--- src/rtl/ps2_pkg.sv ---
// Shared types and constants for the PS/2 scan-code receiver.
package ps2_pkg;

  typedef enum logic [1:0] {
    StIdle,
    StData,
    StParity,
    StStop
  } ps2_state_e;

  localparam logic [7:0] PS2_PREFIX_EXT = 8'hE0;
  localparam logic [7:0] PS2_PREFIX_BRK = 8'hF0;

  // PS/2 uses odd parity over the data byte plus the parity bit.
  function automatic logic ps2_parity_ok(input logic [7:0] data, input logic parity);
    return ^{data, parity};
  endfunction

endpackage

--- src/rtl/ps2_sync.sv ---
// Two-flop synchronizers for the raw PS/2 lines and a falling-edge detector on ps2_clk.
module ps2_sync (
  input  logic clk,
  input  logic rst_n,
  input  logic ps2_clk,
  input  logic ps2_data,
  output logic data_sync,
  output logic clk_fall
);

  logic [1:0] clk_q;
  logic [1:0] data_q;
  logic       clk_prev_q;

  // The clock chain resets high so a reset release never looks like a falling edge.
  always_ff @(posedge clk or negedge rst_n) begin
    if (!rst_n) begin
      clk_q      <= 2'b11;
      clk_prev_q <= 1'b1;
      data_q     <= 2'b00;
    end else begin
      clk_q      <= {clk_q[0], ps2_clk};
      clk_prev_q <= clk_q[1];
      data_q     <= {data_q[0], ps2_data};
    end
  end

  assign data_sync = data_q[1];
  assign clk_fall  = clk_prev_q & ~clk_q[1];

endmodule

--- src/rtl/ps2_scancode_rx.sv ---
// PS/2 keyboard frame receiver: frames bytes, checks parity/stop, folds E0/F0 prefixes into flags.
module ps2_scancode_rx
  import ps2_pkg::*;
#(
  parameter int unsigned TIMEOUT_CYCLES = 50000
) (
  input  logic       clk,
  input  logic       rst_n,
  input  logic       ps2_clk,
  input  logic       ps2_data,
  output logic [7:0] scan_code,
  output logic       code_valid,
  output logic       code_break,
  output logic       code_ext,
  output logic       frame_err
);

  localparam int unsigned TmoW = (TIMEOUT_CYCLES > 1) ? $clog2(TIMEOUT_CYCLES) : 1;
  localparam logic [TmoW-1:0] TmoLast = TmoW'(TIMEOUT_CYCLES - 1);

  logic data_s;
  logic fall;

  ps2_sync u_sync (
    .clk       (clk),
    .rst_n     (rst_n),
    .ps2_clk   (ps2_clk),
    .ps2_data  (ps2_data),
    .data_sync (data_s),
    .clk_fall  (fall)
  );

  ps2_state_e      state_q, state_d;
  logic [2:0]      bit_cnt_q, bit_cnt_d;
  logic [7:0]      shift_q, shift_d;
  logic            parity_q, parity_d;
  logic [TmoW-1:0] tmo_q, tmo_d;
  logic            ext_pend_q, ext_pend_d;
  logic            brk_pend_q, brk_pend_d;
  logic [7:0]      code_q, code_d;
  logic            valid_q, valid_d;
  logic            break_q, break_d;
  logic            ext_q, ext_d;
  logic            err_q, err_d;

  always_comb begin
    state_d    = state_q;
    bit_cnt_d  = bit_cnt_q;
    shift_d    = shift_q;
    parity_d   = parity_q;
    tmo_d      = tmo_q;
    ext_pend_d = ext_pend_q;
    brk_pend_d = brk_pend_q;
    code_d     = code_q;
    valid_d    = 1'b0;
    break_d    = break_q;
    ext_d      = ext_q;
    err_d      = 1'b0;

    if (state_q == StIdle) begin
      tmo_d = '0;
    end else if (fall) begin
      tmo_d = '0;
    end else if (tmo_q == TmoLast) begin
      // Keyboard stalled mid-frame: drop the partial byte and any pending prefix.
      state_d    = StIdle;
      tmo_d      = '0;
      err_d      = 1'b1;
      ext_pend_d = 1'b0;
      brk_pend_d = 1'b0;
    end else begin
      tmo_d = tmo_q + TmoW'(1);
    end

    if (fall) begin
      unique case (state_q)
        StIdle: begin
          if (!data_s) begin
            state_d   = StData;
            bit_cnt_d = 3'd0;
          end
        end
        StData: begin
          shift_d = {data_s, shift_q[7:1]};
          if (bit_cnt_q == 3'd7) begin
            state_d = StParity;
          end else begin
            bit_cnt_d = bit_cnt_q + 3'd1;
          end
        end
        StParity: begin
          parity_d = data_s;
          state_d  = StStop;
        end
        StStop: begin
          state_d = StIdle;
          if (ps2_parity_ok(shift_q, parity_q) && data_s) begin
            if (shift_q == PS2_PREFIX_EXT) begin
              ext_pend_d = 1'b1;
            end else if (shift_q == PS2_PREFIX_BRK) begin
              brk_pend_d = 1'b1;
            end else begin
              code_d     = shift_q;
              valid_d    = 1'b1;
              break_d    = brk_pend_q;
              ext_d      = ext_pend_q;
              ext_pend_d = 1'b0;
              brk_pend_d = 1'b0;
            end
          end else begin
            err_d      = 1'b1;
            ext_pend_d = 1'b0;
            brk_pend_d = 1'b0;
          end
        end
        default: state_d = StIdle;
      endcase
    end
  end

  always_ff @(posedge clk or negedge rst_n) begin
    if (!rst_n) begin
      state_q    <= StIdle;
      bit_cnt_q  <= '0;
      shift_q    <= '0;
      parity_q   <= 1'b0;
      tmo_q      <= '0;
      ext_pend_q <= 1'b0;
      brk_pend_q <= 1'b0;
      code_q     <= '0;
      valid_q    <= 1'b0;
      break_q    <= 1'b0;
      ext_q      <= 1'b0;
      err_q      <= 1'b0;
    end else begin
      state_q    <= state_d;
      bit_cnt_q  <= bit_cnt_d;
      shift_q    <= shift_d;
      parity_q   <= parity_d;
      tmo_q      <= tmo_d;
      ext_pend_q <= ext_pend_d;
      brk_pend_q <= brk_pend_d;
      code_q     <= code_d;
      valid_q    <= valid_d;
      break_q    <= break_d;
      ext_q      <= ext_d;
      err_q      <= err_d;
    end
  end

  assign scan_code  = code_q;
  assign code_valid = valid_q;
  assign code_break = break_q;
  assign code_ext   = ext_q;
  assign frame_err  = err_q;

endmodule

--- config.mk ---
export PLATFORM = asap7
export DESIGN_NAME = ps2_scancode_rx
export DESIGN_NICKNAME = d
export VERILOG_FILES = /design/src/rtl/ps2_pkg.sv /design/src/rtl/ps2_sync.sv /design/src/rtl/ps2_scancode_rx.sv
export SDC_FILE = /design/constraint.sdc
export NUM_CORES = 1
export LEC_CHECK = 0
export ABC_CLOCK_PERIOD_IN_PS = 418
export BUFFER_PORTS_ARGS = -buffer_cell BUFx2_ASAP7_75t_R
export CORE_MARGIN = 1
export CORE_UTILIZATION = 60
export CORNER = TC
export DETAILED_ROUTE_END_ITERATION = 10
export GPL_TIMING_DRIVEN = 0
export HOLD_SLACK_MARGIN = 6.0
export PLACE_DENSITY = 0.88
export SETUP_SLACK_MARGIN = 15.0
export SLEW_MARGIN = 20
export SYNTH_ARGS = -nofsm -noshare
export SYNTH_HDL_FRONTEND = slang
export SYNTH_HIERARCHICAL = 1
export SYNTH_MINIMUM_KEEP_SIZE = 0
export SYNTH_SLANG_ARGS = --single-unit
--- constraint.sdc ---
# times in ps, capacitances in fF
create_clock -name clk -period 418 [get_ports clk]
set_clock_uncertainty 20 [all_clocks]
set_input_delay 41.8 -clock clk [delete_from_list [all_inputs] [get_ports clk]]
set_output_delay 41.8 -clock clk [all_outputs]
set_load 2 [all_outputs]
==> results of run 1 <==
[kinds of logic after synthesis]
group / share of synthesized area
and+or+nand+nor: 0.237
xor gates and xnor gates: 0.0509
other: 0.00252
buffers and inverters: 0.0580
DFF: 0.536
AOI/OAI and AO/OA: 0.116
[cells in the mapped netlist, drive strengths merged]
library cell and n:
INV 30, BUF 9, XNOR2 7, OR4 1, AOI21 17, AND3 20
AO21 5, OR2 8, XOR2 4, OAI21 4, OAI22 2, AO32 1
AND2 8, NAND2 13, OR5 3, OR3 12, DFFASRHQN 49, NOR3 1
AO22 1, AND4 15, NAND3 1, NOR2 5, TIEHI 2, OA21 6
[path summary, 6_finish.rpt]
path	to	slack, ps	cells past startpoint
worst max-delay path	tmo_q[12]	36	6
worst min-delay path	u_sync/clk_q[0]	9	4
worst max register to register	tmo_q[12]	36	6
worst min register to register	u_sync/clk_q[1]	25	1
max in group asynchronous	u_sync/clk_prev_q	277	2
min in group asynchronous	tmo_q[11]	15	2
[worst max-delay path, cell delays in order, from the launching register on]
cell and delay [ps]:
DFFASRHQNx1_ASAP7_75t_R 85, OR5x1_ASAP7_75t_R 66, OR5x1_ASAP7_75t_R 67, OR3x1_ASAP7_75t_R 42
OR2x2_ASAP7_75t_R 32, XOR2x2_ASAP7_75t_R 36, AND2x4_ASAP7_75t_R 18
[layer usage]
layer,share of wire,wire (um),track usage,up-vias
M5,0.018,9,0.0253,0
M7,0,0,0,-
M1,-,-,-,850
M2,0.36,187,0.177,1229
M3,0.53,270,0.151,102
M6,0,0,0,0
M4,0.088,45,0.0201,13
[sequential cells by signal, indices dropped and copies added (netlist names)]
register,cells
tmo_q,16
parity_q,1
u_sync/data_q,2
shift_q,8
brk_pend_q,1
frame_err,1
state_q,2
code_valid,1
u_sync/clk_q,2
ext_pend_q,1
code_break,1
scan_code,8
u_sync/clk_prev_q,1
code_ext,1
bit_cnt_q,3
[area by class of cell]
class                   instances  area, um^2  share of cell area
repair buffers                 23        1.68              0.0413
tie cells                      49        2.14              0.0527
well taps                      54        1.57              0.0388
plain buffers                   9       0.656              0.0161
clock inverters                 1      0.0729             0.00179
inverters                      30        1.36              0.0334
clock buffers                   6       0.569              0.0140
flip-flops and latches         49        18.6               0.457
multi-input cells             134        14.0               0.345
[power groups by stage]
stage | Clock [mW] | Combinational, mW | Sequential [mW]
final | 0.0655 | 0.166 | 0.155
after global routing | 0.0688 | 0.173 | 0.157
after CTS | 0.0655 | 0.165 | 0.155
after detailed placement | 0 | 0.164 | 0.159
after global placement | 0 | 0.161 | 0.158
after floorplan | 0 | 0.146 | 0.155
[timing repair]
item / 4_1_cts / 5_1_grt
endpoints found under the hold margin: 4 / 1
hold buffers: 7 / 1
gates resized for setup: 0 / 0
==> impl_metrics.env, run 1 <==
export IMPL_outcome="finished clean"
export IMPL_power_frac_seq=0.401
export IMPL_rsz0062_at_grt="no"
export IMPL_tritoncts_clock_tree="built"
export IMPL_syn_cell_area_um2=34.7
export IMPL_clk_slew_on_worst_s_h_paths_ps=44
export IMPL_final_setup_tns_ps=0
export IMPL_critPathArrivalTime_ps=404
export IMPL_finalInstanceArea_um2=40.6
export IMPL_hold_path_startpoint="ps2_clk"
export IMPL_max_freq_mhz=2620
export IMPL_post_synth_main_area_contributors="DFFASRHQNx1_ASAP7_75t_R (54%), AOI21x1_ASAP7_75t_R (5.7%), AND3x1_ASAP7_75t_R (4.8%)"
export IMPL_final_period_utilization=0.914
export IMPL_cap_viol_max_count=0
export IMPL_grt_pass1_wl_um=892
export IMPL_ir_worst_vdd_mv=2.86
export IMPL_finalHoldViolCount=0
export IMPL_power_share_switching=0.403
export IMPL_power_combinational_fraction=0.429
export IMPL_tritoncts_num_buffers=5
export IMPL_core_region_area_um2=55.1
export IMPL_syn_area_per_cell_um2=0.155
export IMPL_post_synth_top_area_share=0.536
export IMPL_setup_violations_final=0
export IMPL_wl_per_cell_um=1.45
export IMPL_critPathMaxFanout=5
export IMPL_die_width_um=9.60
export IMPL_timing_worst_setup_path_type="register to register"
export IMPL_least_margin_pin_slew_ps=216
export IMPL_critical_path_required_ps=440
export IMPL_synthesis_instances=224
export IMPL_library_cell_with_the_largest_summed_area_after_synthesis="DFFASRHQNx1_ASAP7_75t_R"
export IMPL_final_layout_size_suffix_gt1_frac=0.249
export IMPL_wl_um=513
export IMPL_cts_buffer_depth=2
export IMPL_whs_ps=8.52
export IMPL_grtUsageTotal=0.0759
export IMPL_power_share_clock=0.170
export IMPL_final_period_minus_worst_setup_slack_ps=382
export IMPL_placement_rows=27
export IMPL_place_congestion=0.543
export IMPL_utilization=0.737
export IMPL_post_dp_hpwl_um=377
export IMPL_intPower_mw=0.231
export IMPL_clock_tree_htree_level_count=2
export IMPL_dr_pass1_iters=4
export IMPL_postSynthRegisterBits=49
export IMPL_report_power_total_mw=0.386
export IMPL_grt_start_max_net_pins=50
export IMPL_max_slew_margin=0.327
export IMPL_layout_area_overhead_vs_synth_pct=17.1
export IMPL_initial_standard_cell_utilization_of_the_core=0.629
export IMPL_die_area_um2=92.2
export IMPL_drcViolationCount=0
export IMPL_timing_critical_path_from_type="register"
export IMPL_holdCritPathClass="primary input to register"
export IMPL_first_global_vias=2032
export IMPL_cts_setup_buffers=0
export IMPL_vias_per_cell=6.18
export IMPL_antenna_cells_inserted=0
export IMPL_final_setup_worst_slack_ps=35.9
export IMPL_synth_warnings=33
export IMPL_grt_overflow_total=0
export IMPL_tritoncts_num_sinks=49
export IMPL_nFillCells=294
export IMPL_post_layout_instance_count_excluding_filler_cells=355
export IMPL_synth_distinct_cells=28
export IMPL_seq_area_frac_synth=0.536
export IMPL_r2r_start="tmo_q[0]"
export IMPL_final_antenna_net_count=0
export IMPL_power_density_nw_per_um2=9510
export IMPL_chipHeight_um=9.60
export IMPL_drt_iter0_markers=45
export IMPL_final_cell_mix="DFFASRHQNx1_ASAP7_75t_R (49), TIEHIx1_ASAP7_75t_R (49), BUFx2_ASAP7_75t_R (37)"
export IMPL_leakagePower_nw=27.0
export IMPL_endpoint_kind="register"
export IMPL_switching_component_of_the_power_mw=0.156
export IMPL_portBuffers=15
export IMPL_io_pins=16
export IMPL_placedCellCount=340
export IMPL_startpoint="tmo_q[0]"
export IMPL_maxSlewViolCount=0
export IMPL_detailroute_via_count=2194
export IMPL_post_place_ws_ps=48.5
export IMPL_clock_tree_root_cell="BUFx2_ASAP7_75t_R"
export IMPL_clk_insertion_delay_late_ps=58
export IMPL_numnets_final=305
export IMPL_placed_area_um2=39.4
No activity file was read; power rests on OpenSTA's default activity.
==> run 2: changes to the inputs <==
--- a/config.mk
+++ b/config.mk
@@ -8,12 +8,12 @@
 export ABC_CLOCK_PERIOD_IN_PS = 418
 export BUFFER_PORTS_ARGS = -buffer_cell BUFx2_ASAP7_75t_R
 export CORE_MARGIN = 1
-export CORE_UTILIZATION = 60
+export CORE_UTILIZATION = 31
 export CORNER = TC
 export DETAILED_ROUTE_END_ITERATION = 10
 export GPL_TIMING_DRIVEN = 0
 export HOLD_SLACK_MARGIN = 6.0
-export PLACE_DENSITY = 0.88
+export PLACE_DENSITY = 0.55
 export SETUP_SLACK_MARGIN = 15.0
 export SLEW_MARGIN = 20
 export SYNTH_ARGS = -nofsm -noshare
==> impl_metrics.env, run 2 (synthesis gave the netlist of run 1 again) <==
export IMPL_critical_path_required_ps=440
export IMPL_register_ranked_first_by_flip_flop_count="tmo_q"
export IMPL_rsz0062_at_grt="no"
export IMPL_portBuffers=15
export IMPL_grt_start_max_net_pins=50
export IMPL_drcViolationCount=0
export IMPL_grtUsageTotal=0.0435
export IMPL_final_antenna_net_count=0
export IMPL_tritoncts_num_buffers=5
export IMPL_final_setup_worst_slack_ps=39.6
export IMPL_post_layout_instance_count_excluding_filler_cells=378
export IMPL_largest_register_ffs=16
export IMPL_placement_rows=38
export IMPL_wl_um=529
export IMPL_detailroute_via_count=2116
export IMPL_die_width_um=12.6
export IMPL_die_area_um2=158
export IMPL_vias_per_cell=5.60
export IMPL_power_density_nw_per_um2=9350
export IMPL_ir_worst_vdd_mv=5.33
export IMPL_wl_per_cell_um=1.40
export IMPL_power_combinational_fraction=0.429
export IMPL_finalHoldViolCount=0
export IMPL_layout_area_overhead_vs_synth_pct=19.2
export IMPL_power_share_clock=0.172
export IMPL_intPower_mw=0.231
export IMPL_clk_slew_on_worst_s_h_paths_ps=45
export IMPL_post_place_ws_ps=48.9
export IMPL_core_region_area_um2=108
export IMPL_maxSlewViolCount=0
export IMPL_dr_pass1_iters=3
export IMPL_finalInstanceArea_um2=41.3
export IMPL_least_margin_pin_slew_ps=221
export IMPL_max_slew_margin=0.310
export IMPL_final_cell_mix="DFFASRHQNx1_ASAP7_75t_R (49), TIEHIx1_ASAP7_75t_R (49), BUFx2_ASAP7_75t_R (38)"
export IMPL_critPathMaxFanout=5
export IMPL_switching_component_of_the_power_mw=0.156
export IMPL_cap_viol_max_count=0
export IMPL_grt_pass1_wl_um=925
export IMPL_leakagePower_nw=27.0
export IMPL_final_period_minus_worst_setup_slack_ps=378
export IMPL_placedCellCount=362
export IMPL_clock_tree_htree_level_count=2
export IMPL_final_period_utilization=0.905
export IMPL_max_freq_mhz=2640
export IMPL_initial_standard_cell_utilization_of_the_core=0.321
export IMPL_nFillCells=547
export IMPL_drt_iter0_markers=47
export IMPL_grt_overflow_total=0
export IMPL_io_pins=16
export IMPL_outcome="finished clean"
export IMPL_placed_area_um2=40.1
export IMPL_place_congestion=0.522
export IMPL_power_frac_seq=0.399
export IMPL_report_power_total_mw=0.387
export IMPL_antenna_cells_inserted=0
export IMPL_numnets_final=306
export IMPL_clk_insertion_delay_late_ps=57
export IMPL_cts_buffer_depth=2
export IMPL_critPathArrivalTime_ps=400
export IMPL_tritoncts_clock_tree="built"
export IMPL_setup_violations_final=0
export IMPL_power_share_switching=0.404
export IMPL_holdCritPathClass="primary input to asynchronous set/reset pin"
export IMPL_final_setup_tns_ps=0
export IMPL_tritoncts_num_sinks=49
export IMPL_timing_critical_path_from_type="register"
export IMPL_clock_tree_root_cell="BUFx2_ASAP7_75t_R"
export IMPL_first_global_vias=2024
export IMPL_endpoint_kind="register"
export IMPL_chipHeight_um=12.6
export IMPL_final_layout_size_suffix_gt1_frac=0.252
export IMPL_timing_worst_setup_path_type="register to register"
export IMPL_post_dp_hpwl_um=378
## run 2: cell count changes in the layout (fill, tap and decap cells not counted), sizes merged
cell / delta
BUF: +1
## run 2: stage by stage
| step | hold slack (ps) | utilization |
|---|---|---|
| after floorplan | -4.87 | - |
| after global placement | 26.8 | 0.371 |
| after detailed placement | 27.3 | 0.371 |
| after CTS | 20.3 | 0.383 |
| after global routing | 18.4 | 0.383 |
| final | 16.5 | 0.383 |
## run 2: worst max-delay path, stage by stage, from the launching register on
cell and delay (ps):
DFFASRHQNx1_ASAP7_75t_R 84, OR5x1_ASAP7_75t_R 64, OR5x1_ASAP7_75t_R 66, OR3x1_ASAP7_75t_R 42
OR2x2_ASAP7_75t_R 32, XOR2x2_ASAP7_75t_R 36, AND2x4_ASAP7_75t_R 18
## run 2: routing by layer
| layer | GRT usage | vias up | wire length [um] |
|---|---|---|---|
| M7 | 0 | - | 0 |
| M6 | 0 | 0 | 0 |
| M5 | 0.0150 | 0 | 12 |
| M4 | 0.0126 | 9 | 27 |
| M3 | 0.0852 | 59 | 258 |
| M2 | 0.101 | 1196 | 231 |
| M1 | - | 852 | - |
## run 2: timing repair
action,in CTS,in global routing
gates resized for setup,0,0
hold endpoints to repair,11,0
setup buffers,0,0
hold buffers,9,0
endpoints found under the setup margin,0,0
## run 2: path summary, 6_finish.rpt
| path | start | to | slack [ps] | cells after the start |
|---|---|---|---|---|
| max | tmo_q[0] | tmo_q[12] | 40 | 6 |
| min reg2reg | u_sync/data_q[0] | u_sync/data_q[1] | 24 | 1 |
| max reg2reg | tmo_q[0] | tmo_q[12] | 40 | 6 |
| min | rst_n | frame_err | 16 | 2 |
| max in group asynchronous | rst_n | u_sync/clk_prev_q | 270 | 2 |
| min in group clk | ps2_data | u_sync/data_q[0] | 24 | 5 |
## run 2: final cells by class
cell class	count	area, um^2	share of cell area
sequential	49	18.6	0.449
multi-input combinational	134	14.0	0.339
tap	76	2.22	0.0536
tie	49	2.14	0.0518
timing repair buffer	24	1.75	0.0423
inverter	30	1.36	0.0328
buffer	9	0.656	0.0159
clock buffer	6	0.569	0.0138
clock inverter	1	0.0729	0.00176
## run 2: power groups by stage
stage                     sequential, mW  combinational, mW  clock (mW)
final                              0.154              0.166      0.0666
after global routing               0.157              0.174      0.0731
after CTS                          0.155              0.166      0.0688
after detailed placement           0.159              0.164           0
after global placement             0.159              0.162           0
after floorplan                    0.155              0.146           0
==> run 3: changes to the inputs <==
--- a/config.mk
+++ b/config.mk
@@ -7,17 +7,17 @@
 export LEC_CHECK = 0
 export ABC_CLOCK_PERIOD_IN_PS = 418
 export BUFFER_PORTS_ARGS = -buffer_cell BUFx2_ASAP7_75t_R
+export CAP_MARGIN = 20
 export CORE_MARGIN = 1
 export CORE_UTILIZATION = 31
 export CORNER = TC
 export DETAILED_ROUTE_END_ITERATION = 10
 export GPL_TIMING_DRIVEN = 0
 export HOLD_SLACK_MARGIN = 6.0
+export MAX_ROUTING_LAYER = M5
 export PLACE_DENSITY = 0.55
 export SETUP_SLACK_MARGIN = 15.0
 export SLEW_MARGIN = 20
 export SYNTH_ARGS = -nofsm -noshare
 export SYNTH_HDL_FRONTEND = slang
-export SYNTH_HIERARCHICAL = 1
-export SYNTH_MINIMUM_KEEP_SIZE = 0
 export SYNTH_SLANG_ARGS = --single-unit
==> impl_metrics.env, run 3 <==
export IMPL_final_setup_tns_ps=0
export IMPL_setup_violations_final=0
export IMPL_core_region_area_um2=108
export IMPL_timing_worst_setup_path_type="register to register"
export IMPL_clk_slew_on_worst_s_h_paths_ps=45
export IMPL_power_density_nw_per_um2=8670
export IMPL_drcViolationCount=0
export IMPL_critPathArrivalTime_ps=398
export IMPL_ys_flop_type="DFFASRHQNx1_ASAP7_75t_R"
export IMPL_synth_warnings=1
export IMPL_io_pins=16
export IMPL_antenna_cells_inserted=0
export IMPL_r2r_worst_path_cells=7
export IMPL_leakagePower_nw=26.9
export IMPL_rsz0062_at_grt="no"
export IMPL_power_combinational_fraction=0.411
export IMPL_outcome="finished clean"
export IMPL_max_freq_mhz=2650
export IMPL_globalRoutem3Util=0.0786
export IMPL_die_area_um2=158
export IMPL_intPower_mw=0.215
export IMPL_max_slew_margin=0.320
export IMPL_vias_per_cell=5.55
export IMPL_grt_start_max_net_pins=50
export IMPL_utilization=0.382
export IMPL_final_cell_mix="DFFASRHQNx1_ASAP7_75t_R (49), TIEHIx1_ASAP7_75t_R (49), BUFx2_ASAP7_75t_R (37)"
export IMPL_critical_path_endpoint="tmo_q[15]"
export IMPL_syn_cell_area_um2=34.6
export IMPL_post_dp_hpwl_um=368
export IMPL_initial_standard_cell_utilization_of_the_core=0.320
export IMPL_postSynthRegisterBits=49
export IMPL_detailroute_via_count=2092
export IMPL_startpoint="tmo_q[0]"
export IMPL_grt_most_used_layer="M2"
export IMPL_cts_setup_buffers=0
export IMPL_grt_overflow_total=0
export IMPL_placement_rows=38
export IMPL_final_period_utilization=0.903
export IMPL_post_synth_top_area_share=0.537
export IMPL_place_congestion=0.524
export IMPL_seq_area_frac_synth=0.537
export IMPL_clock_tree_root_cell="BUFx2_ASAP7_75t_R"
export IMPL_post_synth_main_area_contributors="DFFASRHQNx1_ASAP7_75t_R (54%), AOI21x1_ASAP7_75t_R (6.4%), AND4x1_ASAP7_75t_R (5.0%)"
export IMPL_cap_viol_max_count=0
export IMPL_die_width_um=12.6
export IMPL_maxSlewViolCount=0
export IMPL_syn_area_per_cell_um2=0.156
export IMPL_asyncSetResetFlopFracSynth=1.00
export IMPL_clock_tree_htree_level_count=2
export IMPL_critPathMaxFanout=8
export IMPL_netlist_top_cells_count="DFFASRHQNx1_ASAP7_75t_R (49), INVx1_ASAP7_75t_R (30), AOI21x1_ASAP7_75t_R (19)"
export IMPL_synthesis_instances=222
export IMPL_register_ranked_first_by_flip_flop_count="tmo_q"
export IMPL_least_margin_pin_slew_ps=218
export IMPL_global_route_usage_m2=0.0983
export IMPL_grt_pass1_wl_um=878
export IMPL_wl_per_cell_um=1.36
export IMPL_final_antenna_net_count=0
export IMPL_endpoint_kind="register"
export IMPL_synth_distinct_cells=26
export IMPL_finalHoldViolCount=0
export IMPL_final_period_minus_worst_setup_slack_ps=377
export IMPL_holdCritPathClass="primary input to asynchronous set/reset pin"
export IMPL_power_share_clock=0.189
export IMPL_drt_iter0_markers=17
export IMPL_tritoncts_num_buffers=5
export IMPL_largest_register_ffs=16
export IMPL_portBuffers=15
export IMPL_clk_insertion_delay_late_ps=57
export IMPL_timing_critical_path_from_type="register"
export IMPL_tritoncts_num_sinks=49
export IMPL_cts_buffer_depth=2
export IMPL_ir_worst_vdd_mv=7.30
export IMPL_wl_um=514
export IMPL_dr_pass1_iters=3
export IMPL_grtUsageTotal=0.0530
export IMPL_power_frac_seq=0.400
export IMPL_chipHeight_um=12.6
export IMPL_critical_path_required_ps=439
export IMPL_yosys_cell_count_top_type="DFFASRHQNx1_ASAP7_75t_R"
export IMPL_r2r_start="tmo_q[0]"
export IMPL_switching_component_of_the_power_mw=0.143
export IMPL_final_layout_size_suffix_gt1_frac=0.243
export IMPL_numnets_final=304
export IMPL_tritoncts_clock_tree="built"
export IMPL_power_share_switching=0.400
export IMPL_crit_reg2reg_capture="tmo_q[15]"
export IMPL_layout_area_overhead_vs_synth_pct=19.3
export IMPL_first_global_vias=1925
export IMPL_worst_r2r_setup_slack_ps=41
export IMPL_m4_demand_to_capacity_share_in_global_routing=0.0141
export IMPL_library_cell_with_the_largest_summed_area_after_synthesis="DFFASRHQNx1_ASAP7_75t_R"
run 3: changes by cell type in the layout (fill, tap and decap cells not counted), moves of 3 or more:
cell / delta
OAI21x1_ASAP7_75t_R: +4
AND3x1_ASAP7_75t_R: -5
OR2x2_ASAP7_75t_R: -4
OR3x1_ASAP7_75t_R: -3
run 3: final cells by class:
type                            count  area (um^2)
Buffer                             10        0.744
Clock buffer                        6        0.539
Clock inverter                      2        0.160
Fill cell                         529         66.7
Inverter                           30         1.31
Multi-Input combinational cell    132         13.9
Sequential cell                    49         18.6
Tap cell                           76         2.22
Tie cell                           49         2.14
Timing Repair Buffer               23         1.68
run 3: power groups by stage:
stage          clock network, mW  registers (mW)  logic [mW]
2_1_floorplan                  0           0.144       0.132
4_1_cts                   0.0699           0.144       0.149
6_report                  0.0675           0.143       0.147
3_5_place_dp                   0           0.148       0.147
3_3_place_gp                   0           0.148       0.146
5_1_grt                   0.0737           0.146       0.156
run 3: critical path: stages, from the launching register on:
cell and delay, ps:
DFFASRHQNx1_ASAP7_75t_R 84, OR4x1_ASAP7_75t_R 44, BUFx3_ASAP7_75t_R 26, OR5x1_ASAP7_75t_R 66, OR3x1_ASAP7_75t_R 44, OR2x6_ASAP7_75t_R 33
OAI21x1_ASAP7_75t_R 13, AND3x2_ASAP7_75t_R 29
run 3: worst min path at each step:
stage	to	start	slack, ps	cells after the start
after floorplan	u_sync.clk_prev_q	rst_n	-5	0
final	tmo_q[0]	rst_n	4	1
after detailed placement	u_sync.data_q[1]	u_sync.data_q[0]	27	1
after CTS	u_sync.clk_q[0]	ps2_clk	6	4
after global placement	u_sync.data_q[1]	u_sync.data_q[0]	27	1
after global routing	code_valid	rst_n	8	1
run 3: what timing repair did:
action,in CTS,in global routing
gates resized for setup,0,0
endpoints found under the hold margin,2,1
hold buffers,7,1
setup endpoints to repair,0,0
run 3: metal layers:
metal	up-vias	part of all wire	wire [um]
M1	853	-	-
M2	1178	0.44	226
M3	57	0.48	246
M4	4	0.068	35
M5	0	0.0097	5
M6	0	0	0
M7	-	0	0
run 3: cells by family (layout without fill, tap and decap cells):
logic type,Yosys count,count (layout),synth area share
AOI/OAI and AO/OA,46,46,0.149
xor gates and xnor gates,10,10,0.0463
buffers and inverters,40,71,0.0594
DFF,49,49,0.537
other,1,49,0.00126
and+or+nand+nor,76,76,0.207
run 3: through the flow:
step / hold WS [ps] / power, mW / setup WS (ps) / cell area, um^2 / instances
detailed placement: 27.2 / 0.295 / 48.0 / 40.0 / 361
global placement: 26.8 / 0.294 / 50.1 / 40.0 / 361
CTS: 6.24 / 0.362 / 39.7 / 41.2 / 376
global route: 8.16 / 0.375 / 27.1 / 41.3 / 377
finish: 4.12 / 0.358 / 40.6 / 41.3 / 377
floorplan: -4.87 / 0.276 / 61.8 / 36.7 / 270
